File: src/rtl/can_frame_tx_if.sv
// ----------------------------------------------------------------------------
// can_frame_tx_if
//   Bundles the frame-builder handshake and the transceiver-side bus bits of
//   the CAN frame transmitter.
//
//   master : frame builder / bus side (drives the request, frame and CAN_RX;
//            observes the transmitter status)
//   slave  : can_frame_tx
//
//   Signals
//     start      request a transmission (sampled on sp)
//     frame      right-justified frame bits, frame[frame_len-1] is SOF
//     frame_len  number of data bits to send
//     stuff_len  number of leading data bits subject to bit stuffing
//     CAN_RX     bus value at the sample point
//     CAN_TX     driven bus bit, 1 = recessive
//     isStuff    current CAN_TX bit is a stuff bit
//     busy       transmission in progress
//     done       one-bit-time pulse on normal completion
//     arb_lost   one-bit-time pulse on arbitration loss
// ----------------------------------------------------------------------------
interface can_frame_tx_if #(
    parameter int FRAME_W = 151,
    parameter int LEN_W   = 8
);
    logic               start;
    logic [FRAME_W-1:0] frame;
    logic [LEN_W-1:0]   frame_len;
    logic [LEN_W-1:0]   stuff_len;
    logic               CAN_RX;
    logic               CAN_TX;
    logic               isStuff;
    logic               busy;
    logic               done;
    logic               arb_lost;

    modport master (
        output start, frame, frame_len, stuff_len, CAN_RX,
        input  CAN_TX, isStuff, busy, done, arb_lost
    );

    modport slave (
        input  start, frame, frame_len, stuff_len, CAN_RX,
        output CAN_TX, isStuff, busy, done, arb_lost
    );
endinterface

File: src/rtl/can_frame_tx.sv
// ----------------------------------------------------------------------------
// can_frame_tx
//   Serializes a preassembled CAN frame onto CAN_TX, MSB first, one bit per
//   rising edge of sp. Inside the stuffed region (the first eff_stuff data
//   bits, eff_stuff = min(stuff_len, frame_len)) a complement bit is inserted
//   after every run of five identical bus bits and flagged on isStuff.
//
//   Ports
//     sp     clock, one rising edge per CAN bit time
//     reset  asynchronous, active-high; aborts any frame in progress
//     bus    can_frame_tx_if.slave (start/frame/frame_len/stuff_len/CAN_RX in,
//            CAN_TX/isStuff/busy/done/arb_lost out)
//
//   Parameters
//     FRAME_W   width of the frame vector
//     LEN_W     width of frame_len / stuff_len
//     ARB_BITS  leading data bits that form the arbitration field
//
//   Build option
//     CAN_FRAME_TX_ARB_EN  when defined, CAN_RX is compared with a recessive
//                          CAN_TX during arbitration-field data bits and a
//                          dominant readback aborts the frame with arb_lost.
//                          When undefined, CAN_RX is ignored and arb_lost
//                          stays 0.
// ----------------------------------------------------------------------------
module can_frame_tx #(
    parameter int FRAME_W  = 151,
    parameter int LEN_W    = 8,
    parameter int ARB_BITS = 12
) (
    input  logic         sp,
    input  logic         reset,
    can_frame_tx_if.slave bus
);

    typedef enum logic [1:0] {
        IDLE  = 2'd0,
        SEND  = 2'd1,
        STUFF = 2'd2
    } state_t;

    localparam logic [LEN_W-1:0] ONE     = LEN_W'(1);
    localparam logic [LEN_W-1:0] ARB_LIM = LEN_W'(ARB_BITS);

    // Run length of identical bus bits; saturates so that long runs outside
    // the stuffed region cannot wrap back into a false count.
    function automatic logic [2:0] run_inc(input logic [2:0] r);
        return (r == 3'd7) ? r : r + 3'd1;
    endfunction

    function automatic logic [LEN_W-1:0] len_min(input logic [LEN_W-1:0] a,
                                                 input logic [LEN_W-1:0] b);
        return (a < b) ? a : b;
    endfunction

    state_t             state, state_nxt;
    logic [2:0]         run, run_nxt;
    logic               tx, tx_nxt;
    logic               stuff, stuff_nxt;
    logic               busy, busy_nxt;
    logic               done, done_nxt;
    logic               arb, arb_nxt;

    logic [FRAME_W-1:0] frame_q;
    logic [LEN_W-1:0]   len_q;
    logic [LEN_W-1:0]   eff_stuff_q;
    logic [LEN_W-1:0]   idx, idx_nxt;

    logic               accept;
    logic [LEN_W-1:0]   pos;
    logic [LEN_W-1:0]   idx_m1;
    logic               in_region;
    logic               stuff_now;
    logic               last_bit;
    logic               next_bit;
    logic               first_bit;
    logic               arb_hit;

    // ---- decode of the current bit time -------------------------------------
    // pos is the zero-based position of the data bit now on the bus.
    assign accept    = (state == IDLE) && bus.start && (bus.frame_len != '0);
    assign pos       = len_q - idx - ONE;
    assign idx_m1    = idx - ONE;
    assign in_region = (pos < eff_stuff_q);
    assign stuff_now = (state == SEND) && in_region && (run == 3'd5);
    assign last_bit  = (idx == '0);
    assign next_bit  = frame_q[idx_m1];
    assign first_bit = bus.frame[bus.frame_len - ONE];

`ifdef CAN_FRAME_TX_ARB_EN
    // Only data bits (SEND) of the arbitration field are checked; a recessive
    // bit read back dominant means another node won the bus.
    assign arb_hit = (state == SEND) && (pos < ARB_LIM) && tx && !bus.CAN_RX;
`else
    logic arb_unused;
    assign arb_unused = bus.CAN_RX ^ ARB_LIM[0];
    assign arb_hit    = 1'b0;
`endif

    // ---- state and registered outputs ---------------------------------------
    always_ff @(posedge sp or posedge reset) begin
        if (reset) begin
            state <= IDLE;
            run   <= 3'd0;
            tx    <= 1'b1;
            stuff <= 1'b0;
            busy  <= 1'b0;
            done  <= 1'b0;
            arb   <= 1'b0;
        end else begin
            state <= state_nxt;
            run   <= run_nxt;
            tx    <= tx_nxt;
            stuff <= stuff_nxt;
            busy  <= busy_nxt;
            done  <= done_nxt;
            arb   <= arb_nxt;
        end
    end

    // Frame data and bit index only matter while busy, so they are loaded on
    // acceptance and carry no reset.
    always_ff @(posedge sp) begin
        if (accept) begin
            frame_q     <= bus.frame;
            len_q       <= bus.frame_len;
            eff_stuff_q <= len_min(bus.stuff_len, bus.frame_len);
        end
        idx <= idx_nxt;
    end

    // ---- next state ----------------------------------------------------------
    // A pending stuff bit takes priority over finishing, so a run completed on
    // the last stuffed bit still gets its stuff bit before done.
    always_comb begin
        state_nxt = state;
        idx_nxt   = idx;
        run_nxt   = run;
        unique case (state)
            IDLE: begin
                if (accept) begin
                    state_nxt = SEND;
                    idx_nxt   = bus.frame_len - ONE;
                    run_nxt   = 3'd1;
                end
            end
            SEND: begin
                if (arb_hit) begin
                    state_nxt = IDLE;
                    run_nxt   = 3'd0;
                end else if (stuff_now) begin
                    state_nxt = STUFF;
                    run_nxt   = 3'd1;
                end else if (last_bit) begin
                    state_nxt = IDLE;
                    run_nxt   = 3'd0;
                end else begin
                    idx_nxt = idx_m1;
                    run_nxt = (next_bit == tx) ? run_inc(run) : 3'd1;
                end
            end
            STUFF: begin
                if (last_bit) begin
                    state_nxt = IDLE;
                    run_nxt   = 3'd0;
                end else begin
                    state_nxt = SEND;
                    idx_nxt   = idx_m1;
                    run_nxt   = (next_bit == tx) ? 3'd2 : 3'd1;
                end
            end
            default: begin
                state_nxt = IDLE;
                run_nxt   = 3'd0;
            end
        endcase
    end

    // ---- next outputs --------------------------------------------------------
    always_comb begin
        tx_nxt    = 1'b1;
        stuff_nxt = 1'b0;
        busy_nxt  = 1'b0;
        done_nxt  = 1'b0;
        arb_nxt   = 1'b0;
        unique case (state)
            IDLE: begin
                if (accept) begin
                    tx_nxt   = first_bit;
                    busy_nxt = 1'b1;
                end
            end
            SEND: begin
                if (arb_hit) begin
                    arb_nxt = 1'b1;
                end else if (stuff_now) begin
                    tx_nxt    = ~tx;
                    stuff_nxt = 1'b1;
                    busy_nxt  = 1'b1;
                end else if (last_bit) begin
                    done_nxt = 1'b1;
                end else begin
                    tx_nxt   = next_bit;
                    busy_nxt = 1'b1;
                end
            end
            STUFF: begin
                if (last_bit) begin
                    done_nxt = 1'b1;
                end else begin
                    tx_nxt   = next_bit;
                    busy_nxt = 1'b1;
                end
            end
            default: begin
                tx_nxt = 1'b1;
            end
        endcase
    end

    assign bus.CAN_TX   = tx;
    assign bus.isStuff  = stuff;
    assign bus.busy     = busy;
    assign bus.done     = done;
    assign bus.arb_lost = arb;

endmodule

File: src/flat_wrapper.sv
// flat-port wrapper written by rule: the top's interface ports become plain ports
module can_frame_tx_flat 
#(
    parameter int FRAME_W  = 151,
    parameter int LEN_W    = 8,
    parameter int ARB_BITS = 12
)
  (sp, reset, bus_start, bus_frame, bus_frame_len, bus_stuff_len, bus_CAN_RX, bus_CAN_TX, bus_isStuff, bus_busy, bus_done, bus_arb_lost);
  can_frame_tx_if #(.FRAME_W(FRAME_W), .LEN_W(LEN_W)) bus_i ();
  input  logic sp;
  input  logic reset;
  input wire logic [$bits(bus_i.start)-1:0] bus_start;
  input wire logic [$bits(bus_i.frame)-1:0] bus_frame;
  input wire logic [$bits(bus_i.frame_len)-1:0] bus_frame_len;
  input wire logic [$bits(bus_i.stuff_len)-1:0] bus_stuff_len;
  input wire logic [$bits(bus_i.CAN_RX)-1:0] bus_CAN_RX;
  output wire logic [$bits(bus_i.CAN_TX)-1:0] bus_CAN_TX;
  output wire logic [$bits(bus_i.isStuff)-1:0] bus_isStuff;
  output wire logic [$bits(bus_i.busy)-1:0] bus_busy;
  output wire logic [$bits(bus_i.done)-1:0] bus_done;
  output wire logic [$bits(bus_i.arb_lost)-1:0] bus_arb_lost;
  assign bus_i.start = bus_start;
  assign bus_i.frame = bus_frame;
  assign bus_i.frame_len = bus_frame_len;
  assign bus_i.stuff_len = bus_stuff_len;
  assign bus_i.CAN_RX = bus_CAN_RX;
  assign bus_CAN_TX = bus_i.CAN_TX;
  assign bus_isStuff = bus_i.isStuff;
  assign bus_busy = bus_i.busy;
  assign bus_done = bus_i.done;
  assign bus_arb_lost = bus_i.arb_lost;
  can_frame_tx #(.FRAME_W(FRAME_W), .LEN_W(LEN_W), .ARB_BITS(ARB_BITS)) u_core (.sp(sp), .reset(reset), .bus(bus_i));
endmodule
File: config.mk
export PLATFORM = asap7
export DESIGN_NAME = can_frame_tx_flat
export DESIGN_NICKNAME = d
export VERILOG_FILES = /design/src/rtl/can_frame_tx_if.sv /design/src/rtl/can_frame_tx.sv /design/src/flat_wrapper.sv
export SDC_FILE = /design/constraint.sdc
export NUM_CORES = 1
export LEC_CHECK = 0
export BUFFER_PORTS_ARGS = -buffer_cell BUFx4_ASAP7_75t_R
export CAP_MARGIN = 20
export CORE_MARGIN = 1.5
export CORE_UTILIZATION = 30
export CORNER = WC
export CTS_CLUSTER_DIAMETER = 15
export CTS_CLUSTER_SIZE = 40
export DETAILED_ROUTE_END_ITERATION = 10
export GPL_TIMING_DRIVEN = 0
export PLACE_DENSITY = 0.54
export SLEW_MARGIN = 25
export SYNTH_ARGS = -nofsm -noshare
export SYNTH_HDL_FRONTEND = slang
export SYNTH_SLANG_ARGS = --single-unit
File: constraint.sdc
# times in ps, capacitances in fF
create_clock -name sp -period 2070 [get_ports sp]
set_input_delay 103.5 -clock sp [delete_from_list [all_inputs] [get_ports sp]]
set_output_delay 103.5 -clock sp [all_outputs]
set_load 1 [all_outputs]
==> results.py, run 1 <==
metrics = {
    "setup_path": {
        "worst-path-buf-inv": 3,
        "worstPathArrival_ps": 966,
        "max_stage_delay_ps": 94,
        "r2r-start": "u_core.idx[0]",
        "cpMostUsedCell": "BUFx2",
        "rr_endpoint": "u_core.idx[0]",
        "worst_setup_path_start_kind": "flip-flop",
        "required_ps": 2169,
        "reg2reg_slack_ps": 1204,
        "reg2reg_depth": 14,
        "crit_family": "compound AO/OA/AOI/OAI gates",
        "cp-end-kind": "flip-flop",
        "crit_slowest_cell": "DFFHQNx1",
        "worstPathMaxFanout": 10,
        "path_cells": "BUFx2, BUFx2, BUFx2, NAND2x1, FAx1, XNOR2x2, XNOR2x2, MAJx2, AO211x2, AO31x2, AO22x1, OA31x2, NOR2x2, AO221x1",
        "crit_type": "reg -> reg",
    },
    "floorplan": {
        "die_x_um": 26.44,
        "die-area_um2": 699.2,
        "row_count": 86,
        "start_util_pct": 30.37,
        "core_um2": 542.9,
        "ios": 176,
        "fp.dieH_um": 26.44,
    },
    "cts": {
        "postCtsHoldBufs": 0,
        "cts.repair.resized": 0,
        "clkTransAtPathRegs_ps": 22,
        "clockRootBuffer": "BUFx8",
        "htree_levels": 4,
        "clk_latency_ps": 123,
        "cts_num_sinks": 184,
        "cts_tree": "done",
        "clock_path_buffers": 2,
        "cts_buffers": 17,
        "post-cts-setup-buffers": 0,
    },
    "drt": {
        "route.vias.total": 14460,
        "wirelength_um": 6102,
        "drtIter0Drc": 338,
        "wl_per_cell_um": 3.459,
        "drtPass1Iterations": 4,
        "ant_nets": 0,
        "via_per_inst": 8.198,
        "drc": 0,
    },
    "grt": {
        "grt_pass1_vias": 12490,
        "groute.usage.overall_pct": 10.28,
        "globalRouteOverflowTotal": 0,
        "grt_pass1_wl_um": 8420,
        "grt_max_degree": 19,
    },
    "timing": {
        "timing.fmax_ghz": 1.154,
        "worstMarginPinSlew_ps": 180.5,
        "rsz0062_at_grt": "no",
        "finalHoldViolations": 0,
        "clock_skew_ps": 13.98,
        "slew_headroom_pct": 43.59,
        "setup_viol": 0,
        "slew_violations": 0,
        "min_period_ps": 866.3,
        "period_share_pct": 41.85,
        "final.setup.tns_ps": 0,
    },
    "layout": {
        "final_core_util_pct": 36.16,
        "final_common_cell": "AO21x1",
        "final_cell_mix": "227 x AO21x1, 175 x DFFHQNx1, 171 x BUFx4",
        "nets": 1751,
        "n_antenna_cell": 0,
        "drive_gt1_share_pct": 40.01,
        "synthToLayoutAreaGrowth_pct": 19.07,
    },
    "logic_synthesis": {
        "synth.cell_area_um2": 164.9,
        "ys_seq_elements": 184,
        "syn_inst": 1381,
        "synth_comb_area_leader": "compound AO/OA/AOI/OAI gates",
        "synth.area.top_cells": "DFFHQNx1 31%, AO21x1 12%, OA211x2 7.7%",
        "synth_xor_area_share_pct": 2.723,
        "synthAdderAreaFrac_pct": 0.7605,
        "syn_avg_cell_area_um2": 0.1194,
        "synth_seq_area_share_pct": 33.02,
        "synth_compound_area_share_pct": 30.48,
        "yosysTopAreaCellShare_pct": 30.95,
        "yosysTopAreaCell": "DFFHQNx1",
        "synth.distinct_cells": 47,
        "synth_warnings": 1,
        "yosys.area_share.simple_pct": 24.18,
    },
    "placement": {
        "routabilityCongestion": 0.6050,
        "portBuffers": 171,
        "dpl.hpwl_um": 4581,
    },
    "worst_hold_path": {
        "hp-class": "in -> async",
    },
    "pwr": {
        "powerDensity_nw_per_um2": 3091,
        "p_leak_nw": 2296,
        "vdd_drop_max_v": 0.001241,
        "fin_total_pwr_uw": 606.9,
    },
    "run": {
        "maxCapViolCount": 0,
    },
    "outcome": {
        "status": "finished clean",
    },
}
## flip-flops by register name, summed over array words and instances (netlist names)
signal,flops
u_core.bus.isStuff,1
u_core.bus.CAN_TX,1
u_core.bus.busy,1
u_core.state,2
u_core.bus.done,1
u_core.frame_q,151
u_core.eff_stuff_q,8
u_core.idx,8
u_core.len_q,8
u_core.run,3
## final cells by class
| type | instances | area (um2) |
|---|---|---|
| Buffer | 106 | 8.384 |
| Clock buffer | 20 | 6.255 |
| Clock inverter | 12 | 2.377 |
| Fill cell | 2699 | 346.6 |
| Inverter | 139 | 6.109 |
| Multi-Input combinational cell | 950 | 95.86 |
| Sequential cell | 184 | 54.44 |
| Tap cell | 172 | 5.016 |
| Tie cell | 10 | 0.4374 |
| Timing Repair Buffer | 171 | 17.45 |
## cells by family after synthesis
family          after synthesis
fa+ha+maj                     9
compound gates              464
xor+xnor                     28
simple gates                449
buf+inv                     245
flops                       184
other cells                   2
## metrics by stage
step           area (um2)  setup slack (ps)  hold WS (ps)  instances
2_1_floorplan       165.2              1321         94.21       1389
3_3_place_gp        187.7              1210         96.04       1732
3_5_place_dp        187.7              1210         96.09       1732
4_1_cts             196.3              1215         19.74       1764
5_1_grt             196.3              1186         18.53       1764
6_report            196.3              1204         19.81       1764
## worst reg2reg max path, stage by stage (launching register included)
cell	delay, ps
DFFHQNx1	94
BUFx2	63
BUFx2	71
BUFx2	78
NAND2x1	33
FAx1	56
XNOR2x2	70
XNOR2x2	41
MAJx2	46
AO211x2	38
AO31x2	38
AO22x1	43
OA31x2	60
NOR2x2	61
AO221x1	58
## where the power goes
group | switching, mW | internal (mW)
registers | 0.0253 | 0.159
logic | 0.159 | 0.166
clock network | 0.0407 | 0.0549
total | 0.225 | 0.379
## synth_stat cells, drive strengths merged
cell,count
AND5,1
AO221,25
AOI22,2
XNOR2,21
INV,139
OA31,2
AND4,3
NAND3,2
AO22,10
NOR2,97
OA211,109
AO211,5
AOI211,5
TIEHI,1
OA22,4
AND2,125
AND3,30
OA21,25
XOR2,7
AO32,17
MAJ,8
AOI221,2
AO33,3
OA222,4
AO31,4
DFFASRHQN,9
OR2,7
OAI21,16
NAND2,98
OR3,78
DFFHQN,175
OR5,1
OAI22,1
TIELO,1
NOR3,1
OR4,6
AOI21,3
AO21,227
FA,1
BUF,106
## worst max path at each step
stage                             start       endpoint  slack, ps  cells after the start
after floorplan           u_core.idx[0]  u_core.idx[0]       1321                     14
after global placement    u_core.idx[0]  u_core.idx[0]       1210                     14
after detailed placement  u_core.idx[0]  u_core.idx[0]       1210                     14
after CTS                 u_core.idx[0]  u_core.idx[0]       1215                     14
after global routing      u_core.idx[0]  u_core.idx[0]       1186                     14
final                     u_core.idx[0]  u_core.idx[0]       1204                     14
## layer usage
layer	global-route usage, %	routed length [um]
M7	0	0
M6	0	0
M5	2.861	205
M4	3.254	644
M3	20.20	2853
M2	23.76	2398
(Power assumes the default switching activity.)
==> run 2: changes to the inputs <==
ABC_AREA = 1   (was default)
PLACE_DENSITY = 0.55   (was 0.54)
clock period = 750 ps   (was 2070 ps; I/O delays follow)
==> run 2 against run 1 <==
Effect of this change: hold slack worse by 15 ps; via count up 15%; cell count up 23%; sequential share of layout area down 4.0 points; flip-flop and latch count unchanged; count of clock-buffer cells in the layout up 3; total power rose to 3.0 times the previous value; largest power group unchanged; highest routed layer is now M6.
==> results.py, run 2 <==
metrics = {
    "timing": {
        "clock_skew_ps": 11.07,
        "worstMarginPinSlew_ps": 222.1,
        "period_share_pct": 97.21,
        "fin_ws_ps": 20.94,
        "slew_violations": 0,
        "final.setup.tns_ps": 0,
        "timing.fmax_ghz": 1.372,
        "setup_viol": 0,
        "min_period_ps": 729.1,
        "finalHoldViolations": 0,
        "slew_headroom_pct": 30.59,
        "rsz0062_at_grt": "no",
    },
    "pwr": {
        "p_leak_nw": 2635,
        "fin_total_pwr_mw": 1.849,
        "vdd_drop_max_v": 0.002755,
        "powerDensity_nw_per_um2": 8055,
    },
    "outcome": {
        "status": "finished clean",
    },
    "placement": {
        "post-place-cells": 1875,
        "routabilityCongestion": 0.6095,
        "portBuffers": 171,
        "dpl.hpwl_um": 4975,
        "dp_slack_ps": -2.133,
    },
    "drt": {
        "via_per_inst": 7.683,
        "route.vias.total": 16600,
        "wl_per_cell_um": 3.183,
        "drc": 0,
        "drtPass1Iterations": 4,
        "ant_nets": 0,
        "wirelength_um": 6878,
        "drtIter0Drc": 278,
    },
    "grt": {
        "grt_max_degree": 17,
        "globalRouteOverflowTotal": 0,
        "grt_pass1_wl_um": 9604,
        "grt.m2_usage_pct": 24.92,
        "grt_use_m4_pct": 3.043,
        "groute.usage.overall_pct": 10.74,
        "grt-busiest-layer": "M2",
        "grtUsagem3_pct": 21.50,
        "grt_pass1_vias": 14770,
    },
    "layout": {
        "drive_gt1_share_pct": 35.84,
        "final_core_util_pct": 38.63,
        "nets": 2140,
        "final_cell_mix": "344 x BUFx2, 244 x AO21x1, 176 x NOR2x1",
        "layout.cells.non_filler": 2161,
        "synthToLayoutAreaGrowth_pct": 27.56,
        "largest_reg_flops": 151,
        "final_common_cell": "BUFx2",
        "n_antenna_cell": 0,
        "regMostFlops": "u_core.frame_q",
        "fillerInstances": 3000,
    },
    "cts": {
        "clockRootBuffer": "BUFx8",
        "clkTransAtPathRegs_ps": 23,
        "clock_path_buffers": 2,
        "cts_num_sinks": 184,
        "htree_levels": 4,
        "cts_tree": "done",
        "clk_latency_ps": 124,
        "cts_buffers": 17,
    },
    "setup_path": {
        "worstPathMaxFanout": 10,
        "crit_family": "compound AO/OA/AOI/OAI gates",
        "worstPathArrival_ps": 814,
        "worst_setup_path_start_kind": "flip-flop",
        "required_ps": 835,
        "crit_type": "reg -> reg",
        "max_stage_delay_ps": 75,
        "worst-path-buf-inv": 4,
        "cp-end-kind": "flip-flop",
        "path_cells": "BUFx2, BUFx3, AND2x2, BUFx2, AOI22x1, AOI21x1, INVx1, AOI21x1, OAI21x1, AOI21x1, OAI21x1, AOI21x1, OAI21x1, NAND2x1, AND2x2, NAND2x1, OAI21x1",
        "crit_slowest_cell": "BUFx2",
    },
    "logic_synthesis": {
        "yosysMostFrequentCell": "AO21x1",
        "synth.cell_area_um2": 180.0,
        "synth_flop_cell": "DFFHQNx1",
        "ys_seq_elements": 184,
        "yosysTopAreaCell": "DFFHQNx1",
        "async_flop_share_pct": 4.891,
        "yosysTopAreaCellShare_pct": 28.35,
        "ys_top_cells_by_count": "244 x AO21x1, 177 x NOR2x1, 175 x DFFHQNx1",
        "syn_avg_cell_area_um2": 0.1187,
        "syn_inst": 1516,
        "synth_seq_area_share_pct": 30.24,
        "synth.distinct_cells": 43,
        "synth.area.top_cells": "DFFHQNx1 28%, AO21x1 12%, NOR2x1 8.6%",
        "synth_warnings": 1,
    },
    "floorplan": {
        "ios": 176,
        "core_um2": 594.4,
        "fp.dieH_um": 27.50,
        "die-area_um2": 756.0,
        "row_count": 90,
        "start_util_pct": 30.28,
        "die_x_um": 27.50,
    },
    "worst_hold_path": {
        "hp-class": "in -> reg",
    },
    "run": {
        "maxCapViolCount": 0,
    },
}
-- run 2: changes by cell type after synthesis, sizes merged, moves of 52 or more --
cell / delta
NOR2: +81
AOI21: +86
OR3: -69
AND2: -52
OA211: -106
AND3: +63
OAI21: +71
-- run 2: worst register-to-register path: stages (launching register included) --
cell	delay, ps
DFFHQNx1	73
BUFx2	46
BUFx3	64
AND2x2	50
BUFx2	75
AOI22x1	41
AOI21x1	34
INVx1	24
AOI21x1	22
OAI21x1	21
AOI21x1	31
OAI21x1	27
AOI21x1	33
OAI21x1	28
NAND2x1	42
AND2x2	42
NAND2x1	20
OAI21x1	21
-- run 2: path summary, 6_finish.rpt --
| check | end | slack (ps) | cells after the start | startpoint |
|---|---|---|---|---|
| setup / recovery | u_core.run[2] | 21 | 17 | u_core.idx[0] |
| setup reg to reg | u_core.run[2] | 21 | 17 | u_core.idx[0] |
| hold / removal | u_core.len_q[5] | 5 | 4 | bus_frame_len[5] |
| max in group asynchronous | u_core.bus.CAN_TX | 665 | 4 | reset |
| min in group asynchronous | u_core.bus.busy | 8 | 4 | reset |
| hold reg to reg | u_core.eff_stuff_q[0] | 77 | 1 | u_core.eff_stuff_q[0] |
-- run 2: layout make-up --
| class | instances | area (um2) | share of cell area (%) |
|---|---|---|---|
| Multi-Input combinational cell | 1040 | 108.6 | 47.31 |
| Sequential cell | 184 | 54.44 | 23.71 |
| Timing Repair Buffer | 425 | 35.97 | 15.67 |
| Buffer | 112 | 9.302 | 4.051 |
| Inverter | 178 | 7.902 | 3.442 |
| Clock buffer | 23 | 6.284 | 2.737 |
| Tap cell | 180 | 5.249 | 2.286 |
| Clock inverter | 9 | 1.385 | 0.6033 |
| Tie cell | 10 | 0.4374 | 0.1905 |
-- run 2: logic make-up (layout without fill, tap and decap cells) --
group,after synthesis,in the layout,synth area share (%)
AOI/OAI and AO/OA,575,575,35.25
xor gates and xnor gates,24,24,2.138
adders and majority gates,6,6,0.4779
buffers and inverters,290,747,9.388
DFF,184,184,30.24
other,2,10,0.04860
and+or+nand+nor,435,435,22.45
-- run 2: where the power goes --
part	leakage (nW)	switching, mW	internal, mW	total [mW]
sequential	546	0.0868	0.437	0.524
clock	151	0.105	0.145	0.251
combinational	1940	0.632	0.441	1.07
-- run 2: timing repair --
| action | in CTS | in global routing |
|---|---|---|
| hold endpoints to repair | 174 | 3 |
| hold buffers | 248 | 3 |
| setup buffers | 0 | 3 |
| pin swaps | 0 | 2 |
| resized for setup | 3 | 15 |
| setup endpoints to repair | 2 | 3 |
-- run 2: through the flow --
step / area [um2] / hold slack [ps]
floorplan: 180.4 / 39.99
global placement: 203.1 / 77.07
detailed placement: 203.1 / 77.09
CTS: 228.8 / 1.213
global route: 229.6 / 0.7131
finish: 229.6 / 5.228
-- run 2: per-layer routing --
metal	part of all wire, %	wire length (um)
M2	39	2694
M3	47	3263
M4	9.6	661
M5	3.7	255
M6	0.029	2
M7	0	0
==> run 3: changes to the inputs <==
HOLD_SLACK_MARGIN = 8.0   (was default)
==> run 3 against run 2 <==
Effect of this change: combinational power about the same; setup slack got worse by 0.099 ps; clock power about the same; register-to-register slack about the same.
==> results.py, run 3 (same netlist as run 2, synthesis figures left out) <==
metrics = {
    "outcome": {
        "status": "finished clean",
    },
    "timing": {
        "clock_skew_ps": 10.94,
        "fin_hold_ws_ps": 13.52,
        "worstMarginPinSlew_ps": 221.6,
        "finalHoldViolations": 0,
        "setup_viol": 0,
        "timing.fmax_ghz": 1.371,
        "slew_headroom_pct": 30.74,
        "rsz0062_at_grt": "no",
        "slew_violations": 0,
        "min_period_ps": 729.2,
        "period_share_pct": 97.22,
    },
    "drt": {
        "wl_m2_um": 2695,
        "drtPass1Iterations": 4,
        "wl_per_cell_um": 3.124,
        "via_per_inst": 7.567,
        "drtIter0Drc": 317,
        "route.vias.total": 17000,
        "dr_wl_m3_um": 3335,
        "dr_wl_m4_um": 728,
        "wirelength_um": 7017,
        "drc": 0,
        "ant_nets": 0,
    },
    "grt": {
        "grt_pass1_vias": 15270,
        "globalRouteOverflowTotal": 0,
        "grt_pass1_wl_um": 9841,
        "grt_max_degree": 17,
        "groute.usage.overall_pct": 10.97,
    },
    "setup_path": {
        "worst_setup_path_start_kind": "flip-flop",
        "rr_endpoint": "u_core.run[2]",
        "worstPathMaxFanout": 10,
        "reg2reg_slack_ps": 21,
        "cp-end-kind": "flip-flop",
        "r2r-start": "u_core.idx[0]",
        "worstPathArrival_ps": 814,
        "reg2reg_depth": 16,
        "required_ps": 835,
        "crit_type": "reg -> reg",
    },
    "layout": {
        "regMostFlops": "u_core.frame_q",
        "fillerInstances": 3030,
        "drive_gt1_share_pct": 38.48,
        "regArea_um2": 54.44,
        "final_common_cell": "BUFx2",
        "synthToLayoutAreaGrowth_pct": 31.00,
        "final_core_util_pct": 39.67,
        "multi_input_area_um2": 108.6,
        "largest_reg_flops": 151,
        "final_cell_mix": "429 x BUFx2, 244 x AO21x1, 176 x NOR2x1",
        "n_antenna_cell": 0,
        "nets": 2225,
    },
    "placement": {
        "dpl.hpwl_um": 4975,
        "routabilityCongestion": 0.6095,
        "portBuffers": 171,
    },
    "cts": {
        "cts_buffers": 17,
        "cts_tree": "done",
        "cts_num_sinks": 184,
        "clock_path_buffers": 2,
        "clk_latency_ps": 124,
        "htree_levels": 4,
        "clockRootBuffer": "BUFx8",
        "clkTransAtPathRegs_ps": 22,
    },
    "worst_hold_path": {
        "hold-path-endpoint": "u_core.frame_q[46]",
        "hp-class": "in -> reg",
        "worst_hold_startpoint": "bus_frame[46]",
        "whs_path_depth": 4,
    },
    "pwr": {
        "power_frac_clock_pct": 13.5,
        "internal_power_mw": 1.029,
        "switching_share_pct": 44.51,
        "seqPwrFrac_pct": 28.2,
        "p_switching_uw": 827.7,
        "powerDensity_nw_per_um2": 7886,
        "combPwrFrac_pct": 58.3,
        "fin_total_pwr_mw": 1.860,
        "p_leak_nw": 2716,
        "vdd_drop_max_v": 0.002757,
    },
    "floorplan": {
        "fp.dieH_um": 27.50,
        "die_x_um": 27.50,
        "ios": 176,
        "start_util_pct": 30.28,
        "row_count": 90,
        "core_um2": 594.4,
        "die-area_um2": 756.0,
    },
    "run": {
        "maxCapViolCount": 0,
    },
}
-- run 3: cell types whose count changed in the layout (fill, tap and decap cells not counted) --
cell	delta
BUFx2	+85
-- run 3: worst max path at each step --
stage	start	slack [ps]	endpoint
detailed placement	u_core.idx[0]	-2	u_core.run[1]
global placement	u_core.idx[0]	3	u_core.run[1]
CTS	u_core.idx[1]	5	u_core.run[1]
finish	u_core.idx[0]	21	u_core.run[2]
global route	u_core.idx[0]	1	u_core.run[2]
floorplan	u_core.idx[1]	105	u_core.idx[6]
-- run 3: power by group through the flow --
stage | Sequential (mW) | Combinational, mW | Clock (mW)
3_3_place_gp | 0.531 | 1.03 | 0
5_1_grt | 0.530 | 1.12 | 0.260
4_1_cts | 0.524 | 1.06 | 0.252
3_5_place_dp | 0.531 | 1.03 | 0
6_report | 0.524 | 1.08 | 0.251
2_1_floorplan | 0.521 | 0.852 | 0
-- run 3: area by class of cell --
type	count	area share [%]
plain buffers	112	3.945
clock buffers	23	2.665
clock inverters	9	0.5874
inverters	178	3.351
multi-input cells	1040	46.07
flip-flops and latches	184	23.09
well taps	180	2.226
tie cells	10	0.1855
repair buffers	510	17.88
-- run 3: metal layers --
metal / global-route usage [%] / part of all wire [%] / vias to the layer above
M7: 0 / 0 / -
M6: 0 / 0.014 / 0
M5: 2.887 / 3.6 / 4
M4: 3.330 / 10 / 180
M3: 21.96 / 48 / 1296
M2: 25.16 / 38 / 9327
M1: - / - / 6189
-- run 3: worst max-delay path, cell delays in order (launching register included) --
cell and delay [ps]:
DFFHQNx1 73, BUFx2 45, BUFx3 63, BUFx2 97
NOR3x1 45, NOR2x1 33, AOI21x1 26, OAI21x1 29
AOI21x1 26, OAI21x1 29, AOI21x1 21, OAI21x1 35
NAND3x1 28, NAND2x1 44, AND2x2 42, NAND2x1 20
OAI21x1 21
-- run 3: stage by stage --
step / instances / instance area [um2] / worst slack [ps] / setup TNS, ps
floorplan: 1524 / 180.4 / 104.7 / 0
global placement: 1875 / 203.1 / 2.697 / 0
detailed placement: 1875 / 203.1 / -2.133 / -2.133
CTS: 2241 / 235.1 / 5.317 / 0
global route: 2246 / 235.8 / 1.337 / 0
finish: 2246 / 235.8 / 20.84 / 0
-- run 3: timing repair --
| item | 4_1_cts | 5_1_grt |
|---|---|---|
| setup buffers | 0 | 3 |
| setup endpoints to repair | 2 | 3 |
| hold buffers | 334 | 2 |
| pin swaps | 0 | 2 |
| hold endpoints to repair | 174 | 2 |
| resized for setup | 3 | 15 |
